**config.mk**
```make
export PLATFORM = asap7
export DESIGN_NAME = message_scroller
export DESIGN_NICKNAME = d
export VERILOG_FILES = /design/src/rtl/message_scroller_pkg.sv /design/src/rtl/scroll_tick_gen.sv /design/src/rtl/message_scroller.sv
export SDC_FILE = /design/constraint.sdc
export NUM_CORES = 1
export LEC_CHECK = 0
export BUFFER_PORTS_ARGS = -buffer_cell BUFx2_ASAP7_75t_R
export CAP_MARGIN = 20
export CORE_ASPECT_RATIO = 0.7
export CORE_MARGIN = 3
export CORE_UTILIZATION = 35
export CORNER = WC
export DETAILED_ROUTE_END_ITERATION = 8
export GPL_TIMING_DRIVEN = 0
export HOLD_SLACK_MARGIN = 12.0
export PLACE_DENSITY = 0.62
export SETUP_SLACK_MARGIN = 5.0
export SYNTH_ARGS = -nofsm -noshare
export SYNTH_HDL_FRONTEND = slang
export SYNTH_HIERARCHICAL = 1
export SYNTH_MINIMUM_KEEP_SIZE = 0
export SYNTH_SLANG_ARGS = --single-unit
```
**constraint.sdc**
```tcl
# times in ps, capacitances in fF
create_clock -name clk -period 1730 [get_ports clk]
set_input_delay 86.5 -clock clk [delete_from_list [all_inputs] [get_ports clk]]
set_output_delay 86.5 -clock clk [all_outputs]
set_load 1 [all_outputs]
```
**src/rtl/message_scroller_pkg.sv**
```systemverilog
// Shared constants, FSM state type and the wrap-around index helper for the
// message scroller.
package message_scroller_pkg;

   localparam int CHAR_W    = 4;
   localparam int MSG_DEPTH = 16;
   localparam int PTR_W     = $clog2(MSG_DEPTH);
   localparam int LEN_W     = PTR_W + 1;

   typedef enum logic [1:0] {
      RUN,
      LOAD,
      COMMIT
   } state_t;

   // (p + k) mod len using up to three conditional subtractions, so that
   // messages of 1..3 characters repeat across all four digits.
   // NOTE: blocking assignments are correct here; a function body is pure
   // combinational evaluation, never clocked state.
   function automatic logic [PTR_W-1:0] wrap_index(input logic [PTR_W-1:0] p,
                                                   input logic [1:0]       k,
                                                   input logic [LEN_W-1:0] len);
      logic [LEN_W-1:0] v;
      v = LEN_W'(p) + LEN_W'(k);
      for (int i = 0; i < 3; i++) begin
         if (v >= len) v = v - len;
      end
      return v[PTR_W-1:0];
   endfunction

endpackage

```
**src/rtl/scroll_tick_gen.sv**
```systemverilog
// Auto-scroll timer and step-button edge detector, merged into one advance
// pulse that is only honoured while the scroller is running.
module scroll_tick_gen #(
   parameter int TICK_DIV = 4000000
) (
   input  logic clk,
   input  logic reset,
   input  logic auto_en,
   input  logic step_btn,
   input  logic run,
   input  logic clear,
   output logic advance
);

   localparam int CNT_W = (TICK_DIV > 2) ? $clog2(TICK_DIV) : 1;
   localparam logic [CNT_W-1:0] TERM = CNT_W'(TICK_DIV - 1);

   logic [CNT_W-1:0] cnt;
   logic             step_q;
   logic             tick;
   logic             step_ev;

   assign tick    = auto_en && (cnt == TERM);
   assign step_ev = step_btn && !step_q;
   // A coincident tick and step collapse into a single advance.
   assign advance = run && (tick || step_ev);

   always_ff @(posedge clk or negedge reset) begin
      if (!reset) begin
         cnt    <= '0;
         step_q <= 1'b0;
      end else begin
         step_q <= step_btn;
         if (!auto_en || clear || tick) cnt <= '0;
         else                           cnt <= cnt + CNT_W'(1);
      end
   end

endmodule

```
**src/rtl/message_scroller.sv**
```systemverilog
// Loadable 16-character message store with a scroll position, feeding four
// registered digit codes to the LED driver.
module message_scroller
   import message_scroller_pkg::*;
#(
   parameter int TICK_DIV = 4000000
) (
   input  logic              clk,
   input  logic              reset,
   input  logic              wr_valid,
   output logic              wr_ready,
   input  logic [CHAR_W-1:0] wr_data,
   input  logic              wr_last,
   input  logic              step_btn,
   input  logic              auto_en,
   input  logic              dir,
   output logic [CHAR_W-1:0] dig3,
   output logic [CHAR_W-1:0] dig2,
   output logic [CHAR_W-1:0] dig1,
   output logic [CHAR_W-1:0] dig0,
   output logic [LEN_W-1:0]  msg_len,
   output logic              loading
);

   state_t            state, state_next;
   logic [CHAR_W-1:0] mem [MSG_DEPTH];
   logic [LEN_W-1:0]  wptr;
   logic [PTR_W-1:0]  pos, pos_next, waddr;
   logic [LEN_W-1:0]  len_m1;
   logic              accept, advance;

   assign wr_ready = (state != COMMIT);
   assign accept   = wr_valid && wr_ready;
   assign waddr    = (state == RUN) ? '0 : wptr[PTR_W-1:0];

   scroll_tick_gen #(.TICK_DIV(TICK_DIV)) u_tick (
      .clk     (clk),
      .reset   (reset),
      .auto_en (auto_en),
      .step_btn(step_btn),
      .run     (state == RUN),
      .clear   (state == COMMIT),
      .advance (advance)
   );

   always_ff @(posedge clk or negedge reset) begin
      if (!reset) state <= RUN;
      else        state <= state_next;
   end

   // NOTE: every output of this block gets a default first, so no path can
   // leave one unassigned and infer a latch.
   always_comb begin
      state_next = state;
      loading    = 1'b0;
      case (state)
         RUN: begin
            if (accept) state_next = wr_last ? COMMIT : LOAD;
         end
         LOAD: begin
            loading = 1'b1;
            if (accept && (wr_last || wptr == LEN_W'(MSG_DEPTH - 1))) state_next = COMMIT;
         end
         COMMIT:  state_next = RUN;
         default: state_next = RUN;
      endcase
   end

   // NOTE: the message memory is deliberately reset; its power-up contents
   // (0..F) are the default display, so it must be flops, not a RAM macro.
   always_ff @(posedge clk or negedge reset) begin
      if (!reset) begin
         for (int i = 0; i < MSG_DEPTH; i++) mem[i] <= CHAR_W'(i);
         wptr <= '0;
      end else if (accept) begin
         mem[waddr] <= wr_data;
         wptr       <= (state == RUN) ? LEN_W'(1) : wptr + LEN_W'(1);
      end
   end

   assign len_m1 = msg_len - LEN_W'(1);

   always_comb begin
      pos_next = pos;
      if (!dir) pos_next = (LEN_W'(pos) == len_m1) ? '0 : pos + PTR_W'(1);
      else      pos_next = (pos == '0) ? len_m1[PTR_W-1:0] : pos - PTR_W'(1);
   end

   always_ff @(posedge clk or negedge reset) begin
      if (!reset) begin
         msg_len <= LEN_W'(MSG_DEPTH);
         pos     <= '0;
      end else if (state == COMMIT) begin
         msg_len <= wptr;
         pos     <= '0;
      end else if (advance) begin
         pos <= pos_next;
      end
   end

   // Digits refresh only while running, so a load in progress stays frozen.
   always_ff @(posedge clk or negedge reset) begin
      if (!reset) begin
         dig3 <= CHAR_W'(0);
         dig2 <= CHAR_W'(1);
         dig1 <= CHAR_W'(2);
         dig0 <= CHAR_W'(3);
      end else if (state == RUN) begin
         dig3 <= mem[wrap_index(pos, 2'd0, msg_len)];
         dig2 <= mem[wrap_index(pos, 2'd1, msg_len)];
         dig1 <= mem[wrap_index(pos, 2'd2, msg_len)];
         dig0 <= mem[wrap_index(pos, 2'd3, msg_len)];
      end
   end

endmodule

```
==> results of run 1 <==
final timing paths:
kind,start,endpoint,slack (ps),cells past startpoint
setup / recovery,msg_len[1]$_DFFE_PN0P_,dig2[2]$_DFFE_PN0P_,164,26
hold / removal,wr_data[2],mem[30]$_DFFE_PN0P_,20,2
setup reg to reg,msg_len[1]$_DFFE_PN0P_,dig2[2]$_DFFE_PN0P_,164,26
hold reg to reg,dig1[2]$_DFFE_PN0P_,dig1[2]$_DFFE_PN0P_,92,1
max in group asynchronous,reset,mem[48]$_DFFE_PN1P_,1553,3
min in group asynchronous,reset,mem[9]$_DFFE_PN0P_,21,3
critical path, delay by kind of cell (launching register included):
family | cells | cell delay (ps)
AO/OA/AOI/OAI | 15 | 775
buffers and inverters | 5 | 285
flip-flops | 1 | 196
AND/OR/NAND/NOR | 5 | 193
adder cells (fa/ha/maj) | 1 | 63
stage by stage:
step                      area [um^2]  cells  worst slack, ps
after CTS                         202   1810              190
final                             202   1811              164
after global routing              202   1811              122
after detailed placement          193   1774              194
after global placement            193   1772              195
after floorplan                   185   1567              389
metal layers:
metal	part of all wire, %	wire length [um]	track usage (%)	vias to the layer above
M2	44	2200	19.3	8222
M7	0	0	0	-
M1	-	-	-	5322
M6	0	0	0	0
M5	0.92	46	0.725	0
M4	15	766	3.12	46
M3	40	2000	11.5	1168
state kept, by name, indices dropped and copies added (netlist names):
signal,cells
dig1,4
u_tick/step_q,1
mem,64
dig2,4
dig0,4
msg_len,5
u_tick/cnt,22
dig3,4
pos,4
state,2
wptr,5
layout make-up:
type | instances | area share [%]
sequential | 119 | 22.4
tie | 119 | 2.58
multi-input combinational | 1116 | 59.7
clock buffer | 19 | 2.77
inverter | 107 | 2.37
timing repair buffer | 39 | 1.81
buffer | 106 | 4.75
tap | 173 | 2.50
clock inverter | 13 | 1.10
placed cells by master, fill, tap and decap left out, drive strengths merged, types with 4 or more instances in the layout:
cell type    n
OAI21       35
OR4         10
OR5         10
OA31         6
OR2         30
AOI22       14
NOR2        87
XNOR2       38
AOI21       31
OA211       83
AOI221       5
OA222        6
AO21       179
AND3        51
TIEHI      119
AND2       144
AO22         5
BUF        164
INV        116
OA21        51
DFFASRHQN  119
AO32        11
NOR3         9
AND5         7
MAJ         14
OAI22        9
OA22         6
AO221       13
NAND2      109
AO31         7
AND4        22
FA          16
AOI211      21
OR3         62
CKINVDC      4
XOR2        15
logic make-up after synthesis:
group,Yosys count,synth area share (%)
compound gates,489,31.4
flops,119,25.1
simple gates,544,28.0
xor+xnor,53,4.74
buf+inv,213,7.98
fa+ha+maj,30,2.83
other cells,2,0.0486
==> run_results.csv, run 1 <==
group,metric,value,unit
floorplan,pin_count,34,
detailed_routing,routed_via_density,8.15,
detailed_routing,antenna_left,0,
clocking,postCtsHoldBufs,4,
clocking,postCtsSetupBuffers,0,
sta,fin_tns_setup,0,ps
detailed_routing,drt-total-wl,5010,um
sta,fmaxAchievable,0.639,GHz
synthesis,postSynthAreaPerCell,0.124,um^2
global_route,grt_pass1_vias,12625,
sta,finalHoldViolCount,0,
floorplan,core,504,um^2
floorplan,die_w,33.1,um
detailed_routing,drtIter0Drc,426,
detailed_routing,dr.pass1.iters,4,
sta,grt_setup_unrepaired,"no",
final_layout,post-route-util,40.0,%
clocking,clkLatencyLatePin,115,ps
outcome,status,"complete, no violations",
synthesis,synthTopCellsByArea,"DFFASRHQNx1, AO21x1, AND2x2, OA211x2, NAND2x1",
synthesis,async_reset_ff_share,100,%
floorplan,chipHeight,25.0,um
sta,finClkSkew,9.76,ps
place,io_buffers,32,
synthesis,ys_types,55,
worst_setup_path,worstPathRequired,1806,ps
final_layout,num_antenna_cells,0,
detailed_routing,routed-via-count,14758,
global_route,grt_usage,7.08,%
worst_setup_path,cpPeakStageDelay,196,ps
place,gp_congestion,0.599,
sta,period_share,90.5,%
floorplan,dieArea,827,um^2
final_layout,drive_gt1_share,36.5,%
synthesis,ys_seq_elements,119,
clocking,cts_buffers,17,
clocking,cts_sinks,119,
clocking,post_cts_resized,0,
sta,max_slew.worst_pin.slew,263,ps
worst_setup_path,critPathKind,"flop to flop",
global_route,grt_max_degree,51,
synthesis,yosysWarnings,33,
sta,finalSetupViolations,0,
worst_setup_path,slowest_stage,"DFFASRHQNx1",
clocking,cts_tree,"done",
sta,min_period,1566,ps
synthesis,synth_area,180,um^2
worst_setup_path,cp.arrival,1641,ps
detailed_routing,routedWlPerCell,2.77,um
detailed_routing,drc,0,
final_layout,syn2layout_area_growth,12.0,%
final_layout,n_fill_cell,2513,
clocking,root_buffer,"BUFx8",
global_route,grt_pass1_wl,7410,um
final_layout,register_area,45.1,um^2
final_layout,multiInputGateArea,120,um^2
sta,finalMaxSlewViolations,0,
synthesis,ys_seq_area_share,25.1,%
clocking,h-tree-depth,4,
place,dpl.hpwl,4010,um
global_route,grt_overflow_total,0,
worst_setup_path,start_kind,"flop",
sta,whs,20.0,ps
min_path,hold_path.class,"input pin to flop",
synthesis,synthesis.instances,1450,
final_layout,nets,1652,
floorplan,start_util,35.7,%
flow_run,maxCapViolCount,0,
worst_setup_path,cp-end-kind,"flop",
sta,slew_headroom,17.9,%
floorplan,num_rows,69,
clocking,clock_path_buffers,2,
synthesis,yosysMostFrequentCell,"AO21x1",
synthesis,synthTopCellsByCount,"AO21x1, AND2x2, DFFASRHQNx1, NAND2x1, INVx1",
synthesis,netlist.area_leader.share,25.1,%
synthesis,synth_ff_type,"DFFASRHQNx1",
synthesis,synth_top_area_cell,"DFFASRHQNx1",
worst_setup_path,crit_path_max_fanout,10,
clocking,clk_pin_slew,19,ps
Power of run 1 is not shown: default switching activity piles up to over one toggle a cycle in this logic, so the estimate is an artifact.
==> run 2, diff against run 1 <==
--- a/config.mk
+++ b/config.mk
@@ -13,11 +13,9 @@
 export CORNER = WC
 export DETAILED_ROUTE_END_ITERATION = 8
 export GPL_TIMING_DRIVEN = 0
-export HOLD_SLACK_MARGIN = 12.0
+export HOLD_SLACK_MARGIN = 8.0
 export PLACE_DENSITY = 0.62
 export SETUP_SLACK_MARGIN = 5.0
 export SYNTH_ARGS = -nofsm -noshare
 export SYNTH_HDL_FRONTEND = slang
-export SYNTH_HIERARCHICAL = 1
-export SYNTH_MINIMUM_KEEP_SIZE = 0
 export SYNTH_SLANG_ARGS = --single-unit
==> run 2 against run 1 <==
Effect of this change: global-route usage increased by 0.51 points; final cell count increased by 4.6%; register-to-register slack got worse by 120 ps; sequential share of layout area decreased by 0.88 points.
==> run_results.csv, run 2 <==
group,metric,value,unit
synthesis,async_reset_ff_share,100,%
synthesis,synth_ff_type,"DFFASRHQNx1",
sta,finalHoldViolCount,0,
sta,finClkSkew,16.8,ps
sta,max_slew.worst_pin.slew,195,ps
detailed_routing,antenna_left,0,
place,gp_congestion,0.616,
detailed_routing,routedWlPerCell,2.95,um
flow_run,maxCapViolCount,0,
detailed_routing,drc,0,
worst_setup_path,cp-end-kind,"flop",
synthesis,synthesis.instances,1522,
detailed_routing,drt-total-wl,5600,um
worst_setup_path,worstPathRequired,1805,ps
worst_setup_path,startpoint,"msg_len[2]$_DFFE_PN0P_",
synthesis,synth_area,188,um^2
detailed_routing,routed-via-count,16093,
final_layout,n_fill_cell,2629,
floorplan,core,523,um^2
worst_setup_path,crit_top_cell,"BUFx2",
worst_setup_path,cp.arrival,1764,ps
global_route,use_m4,3.83,%
final_layout,multiInputGateArea,127,um^2
place,io_buffers,32,
floorplan,num_rows,70,
global_route,use_m2,19.5,%
place,dpl.hpwl,4310,um
min_path,hold_path.class,"input pin to async pin",
sta,finalMaxSlewViolations,0,
floorplan,die_w,33.7,um
detailed_routing,routed_via_density,8.49,
detailed_routing,m2_length,2270,um
final_layout,final_cell_mix,"NAND2x1, AO21x1, BUFx2, INVx1",
synthesis,ys_seq_area_share,24.0,%
clocking,cts_tree,"done",
final_layout,drive_gt1_share,36.2,%
worst_setup_path,reg2reg_to,"dig1[1]$_DFFE_PN1P_",
final_layout,largest_register_ffs,64,
final_layout,num_antenna_cells,0,
outcome,status,"complete, no violations",
synthesis,synth_top_area_cell,"DFFASRHQNx1",
clocking,root_buffer,"BUFx8",
synthesis,ys_types,50,
sta,min_period,1689,ps
floorplan,chipHeight,25.4,um
worst_setup_path,rr_worst_depth,31,
final_layout,syn2layout_area_growth,11.7,%
synthesis,yosysMostFrequentCell,"NAND2x1",
global_route,grt_overflow_total,0,
synthesis,synthTopCellsByArea,"DFFASRHQNx1, NAND2x1, AO21x1, OA21x2, AND3x1",
global_route,top_usage_layer,"M2",
global_route,m3_usage,12.7,%
worst_setup_path,cpPeakStageDelay,109,ps
detailed_routing,wl_m4,922,um
synthesis,postSynthAreaPerCell,0.123,um^2
sta,fin_tns_setup,0,ps
floorplan,start_util,35.9,%
floorplan,pin_count,34,
worst_setup_path,r2r-start,"msg_len[2]$_DFFE_PN0P_",
synthesis,ys_seq_elements,119,
global_route,grt_pass1_vias,13546,
final_layout,nets,1736,
detailed_routing,m3WireLength,2310,um
clocking,cts_buffers,17,
clocking,h-tree-depth,4,
final_layout,reg_top3,"mem (64), u_tick.cnt (22)",
clocking,cts_sinks,119,
global_route,grt_pass1_wl,8150,um
synthesis,yosysWarnings,1,
global_route,grt_max_degree,46,
sta,period_share,97.6,%
worst_setup_path,regToRegSetupSlack,41,ps
worst_setup_path,crit_path_max_fanout,14,
worst_setup_path,critPathKind,"flop to flop",
clocking,clk_pin_slew,19,ps
final_layout,register_area,45.1,um^2
final_layout,largest-register,"mem",
worst_setup_path,start_kind,"flop",
sta,finalSetupViolations,0,
detailed_routing,drtIter0Drc,514,
sta,whs,12.7,ps
synthesis,netlist.area_leader.share,24.0,%
final_layout,final_common_cell,"NAND2x1",
clocking,clock_path_buffers,2,
global_route,grt_usage,7.59,%
detailed_routing,dr.pass1.iters,5,
synthesis,synthTopCellsByCount,"NAND2x1, AO21x1, INVx1, DFFASRHQNx1, AND3x1",
sta,grt_setup_unrepaired,"no",
clocking,clkLatencyLatePin,123,ps
sta,fmaxAchievable,0.592,GHz
worst_setup_path,slowest_stage,"DFFASRHQNx1",
floorplan,dieArea,855,um^2
sta,slew_headroom,39.2,%
==> run 2: cell families after synthesis <==
logic type | Yosys count | synth area share (%)
simple gates | 547 | 26.8
compound gates | 498 | 31.9
fa+ha+maj | 35 | 3.18
other cells | 1 | 0.0233
buf+inv | 254 | 8.24
flops | 119 | 24.0
xor+xnor | 68 | 5.81
==> run 2: metrics by stage <==
step / setup slack (ps) / instance area (um^2) / util (%) / std cells
floorplan: 76.7 / 193 / - / 1640
global placement: -121 / 200 / 38.4 / 1848
detailed placement: -130 / 201 / 38.5 / 1850
CTS: 8.70 / 209 / 40.1 / 1892
global route: 4.03 / 210 / 40.2 / 1895
finish: 41.1 / 210 / 40.2 / 1895
==> run 2: worst max-delay path: cells and delay by family, from the launching register on <==
family | cells | cell delay, ps
AO/OA/AOI/OAI | 11 | 490
buffers and inverters | 9 | 465
AND/OR/NAND/NOR | 7 | 315
adder cells (fa/ha/maj) | 3 | 175
flip-flops | 1 | 109
XOR/XNOR | 1 | 67
==> run 2: routing by layer <==
metal | part of all wire, % | up-vias
M1 | - | 5668
M2 | 40 | 8880
M3 | 41 | 1428
M4 | 16 | 102
M5 | 1.5 | 15
M6 | 0.39 | 0
M7 | 0 | -
==> run 2: how the worst max path moves through the flow <==
stage                                     end  slack [ps]  cells past startpoint
after global placement    dig1[1]$_DFFE_PN1P_        -121                     32
after detailed placement  dig1[1]$_DFFE_PN1P_        -130                     32
final                     dig1[1]$_DFFE_PN1P_          41                     31
after CTS                 dig1[1]$_DFFE_PN1P_           9                     33
after floorplan           dig1[1]$_DFFE_PN1P_          77                     32
after global routing      dig1[1]$_DFFE_PN1P_           4                     31
==> run 2: repair_timing <==
| item | 4_1_cts | 5_1_grt |
|---|---|---|
| pin swaps | 2 | 2 |
| hold endpoints to repair | 41 | 1 |
| hold buffers | 6 | 1 |
| resized for setup | 2 | 9 |
| endpoints found under the setup margin | 8 | 8 |
| setup buffers | 4 | 2 |
==> run 2: final cells by class <==
type / count / area share, %
buffer: 119 / 4.54
clock buffer: 18 / 2.56
clock inverter: 14 / 0.882
inverter: 135 / 2.90
multi-input combinational: 1148 / 60.7
sequential: 119 / 21.5
tap: 176 / 2.45
tie: 119 / 2.48
timing repair buffer: 47 / 1.96
Power of run 2 is left out for the same reason.
==> run 3, diff against run 2 <==
--- a/config.mk
+++ b/config.mk
@@ -14,7 +14,7 @@
 export DETAILED_ROUTE_END_ITERATION = 8
 export GPL_TIMING_DRIVEN = 0
 export HOLD_SLACK_MARGIN = 8.0
-export PLACE_DENSITY = 0.62
+export PLACE_DENSITY = 0.64
 export SETUP_SLACK_MARGIN = 5.0
 export SYNTH_ARGS = -nofsm -noshare
 export SYNTH_HDL_FRONTEND = slang
==> constraint.sdc (replaced) <==
# times in ps, capacitances in fF
create_clock -name clk -period 1540 [get_ports clk]
set_input_delay 77 -clock clk [delete_from_list [all_inputs] [get_ports clk]]
set_output_delay 77 -clock clk [all_outputs]
set_load 1 [all_outputs]
==> run 3 against run 2 <==
Effect of this change: sequential share of layout area is 0.33 points lower; sequential cell count unchanged; via count increased by 0.91%; clock skew grew 1.4 ps.
==> run_results.csv, run 3 (synthesized netlist as in run 2, its figures left out) <==
group,metric,value,unit
sta,fmaxAchievable,0.666,GHz
clocking,clkLatencyLatePin,123,ps
floorplan,pin_count,34,
worst_setup_path,cpPeakStageDelay,113,ps
worst_setup_path,worstPathRequired,1618,ps
detailed_routing,drc,0,
detailed_routing,routed_via_density,8.46,
detailed_routing,drtIter0Drc,390,
clocking,cts_tree,"done",
sta,grt_setup_unrepaired,"no",
sta,finClkSkew,18.2,ps
sta,whs,11.4,ps
worst_setup_path,r2r-start,"msg_len[2]$_DFFE_PN0P_",
detailed_routing,dr.pass1.iters,4,
sta,finalMaxSlewViolations,0,
sta,period_share,97.4,%
worst_setup_path,cp.arrival,1578,ps
floorplan,chipHeight,25.4,um
detailed_routing,routedWlPerCell,2.89,um
floorplan,core,523,um^2
place,dpl.hpwl,4280,um
detailed_routing,routed-via-count,16239,
global_route,grt_pass1_wl,8100,um
floorplan,dieArea,855,um^2
worst_setup_path,crit_path_max_fanout,10,
clocking,clk_pin_slew,20,ps
floorplan,start_util,35.9,%
clocking,h-tree-depth,4,
detailed_routing,drt-total-wl,5550,um
final_layout,final_cell_mix,"BUFx2, NAND2x1, AO21x1, INVx1",
clocking,clock_path_buffers,2,
sta,max_slew.worst_pin.slew,234,ps
final_layout,syn2layout_area_growth,13.5,%
worst_setup_path,crit_end,"dig1[1]$_DFFE_PN1P_",
sta,slew_headroom,27.0,%
worst_setup_path,startpoint,"msg_len[2]$_DFFE_PN0P_",
worst_setup_path,start_kind,"flop",
final_layout,drive_gt1_share,37.5,%
global_route,grt_usage,7.51,%
worst_setup_path,slowest_stage,"DFFASRHQNx1",
sta,min_period,1501,ps
floorplan,die_w,33.7,um
clocking,cts_sinks,119,
final_layout,final_common_cell,"BUFx2",
final_layout,reg_top3,"mem (64), u_tick.cnt (22)",
global_route,grt_max_degree,47,
worst_setup_path,reg2reg_to,"dig1[1]$_DFFE_PN1P_",
final_layout,largest_register_ffs,64,
final_layout,largest-register,"mem",
worst_setup_path,critPathKind,"flop to flop",
clocking,cts_buffers,17,
min_path,hold_path.class,"input pin to flop",
place,gp_congestion,0.619,
outcome,status,"complete, no violations",
worst_setup_path,regToRegSetupSlack,39,ps
worst_setup_path,cp-end-kind,"flop",
detailed_routing,antenna_left,0,
global_route,grt_overflow_total,0,
worst_setup_path,rr_worst_depth,31,
floorplan,num_rows,70,
clocking,root_buffer,"BUFx8",
place,io_buffers,32,
final_layout,nets,1760,
flow_run,maxCapViolCount,0,
global_route,grt_pass1_vias,13703,
sta,finalHoldViolCount,0,
final_layout,num_antenna_cells,0,
sta,finalSetupViolations,0,
==> run 3: changes by cell type in the layout (fill, tap and decap cells not counted), sizes merged <==
cell | before | now
BUF | 184 | 209
INV | 147 | 145
CKINVDC | 2 | 3
==> run 3: worst min-delay path by stage <==
stage | start | endpoint | slack [ps] | cells after the start
detailed placement | step_btn | u_tick.step_q$_DFF_PN0_ | 88 | 1
CTS | auto_en | u_tick.cnt[7]$_DFF_PN0_ | 14 | 3
global placement | step_btn | u_tick.step_q$_DFF_PN0_ | 88 | 1
floorplan | reset | dig0[0]$_DFFE_PN1P_ | 34 | 0
finish | auto_en | u_tick.cnt[7]$_DFF_PN0_ | 11 | 3
global route | auto_en | u_tick.cnt[7]$_DFF_PN0_ | 9 | 3
==> run 3: layout make-up <==
cell class                 count  area [um^2]
inverter                     135         6.15
sequential                   119         45.1
tap                          176         5.13
clock inverter                13         1.97
timing repair buffer          73         6.20
multi-input combinational   1148          128
fill                        2623          309
tie                          119         5.21
clock buffer                  19         5.72
buffer                       117         10.0
==> run 3: worst max-delay path, delay by kind of cell, from the launching register on <==
kind / cells / cell delay, ps
AO/OA/AOI/OAI: 11 / 469
AND/OR/NAND/NOR: 7 / 331
buffers and inverters: 9 / 324
adder cells (fa/ha/maj): 3 / 163
flip-flops: 1 / 113
XOR/XNOR: 1 / 43
==> run 3: per-layer routing <==
layer	vias up	wire length (um)	GRT usage, %
M7	-	0	0
M2	8993	2200	18.9
M4	90	933	3.84
M3	1435	2320	12.8
M5	4	92	1.17
M6	0	3	0
M1	5717	-	-
==> run 3: stage by stage <==
step	cell area [um^2]	std cells	utilization (%)	setup TNS [ps]	setup WS [ps]
global placement	201	1848	38.4	-1112	-168
detailed placement	202	1850	38.6	-1271	-176
floorplan	193	1640	-	0	8.65
global route	213	1919	40.8	0	4.33
finish	213	1919	40.8	0	39.3
CTS	212	1906	40.5	0	6.80
==> run 3: timing repair <==
item	4_1_cts	5_1_grt
gates cloned	0	1
hold endpoints to repair	56	0
setup buffers	13	13
setup endpoints to repair	12	10
resized for setup	18	12
pin swaps	10	12
hold buffers	12	0
Power of run 3 is left out for the same reason.
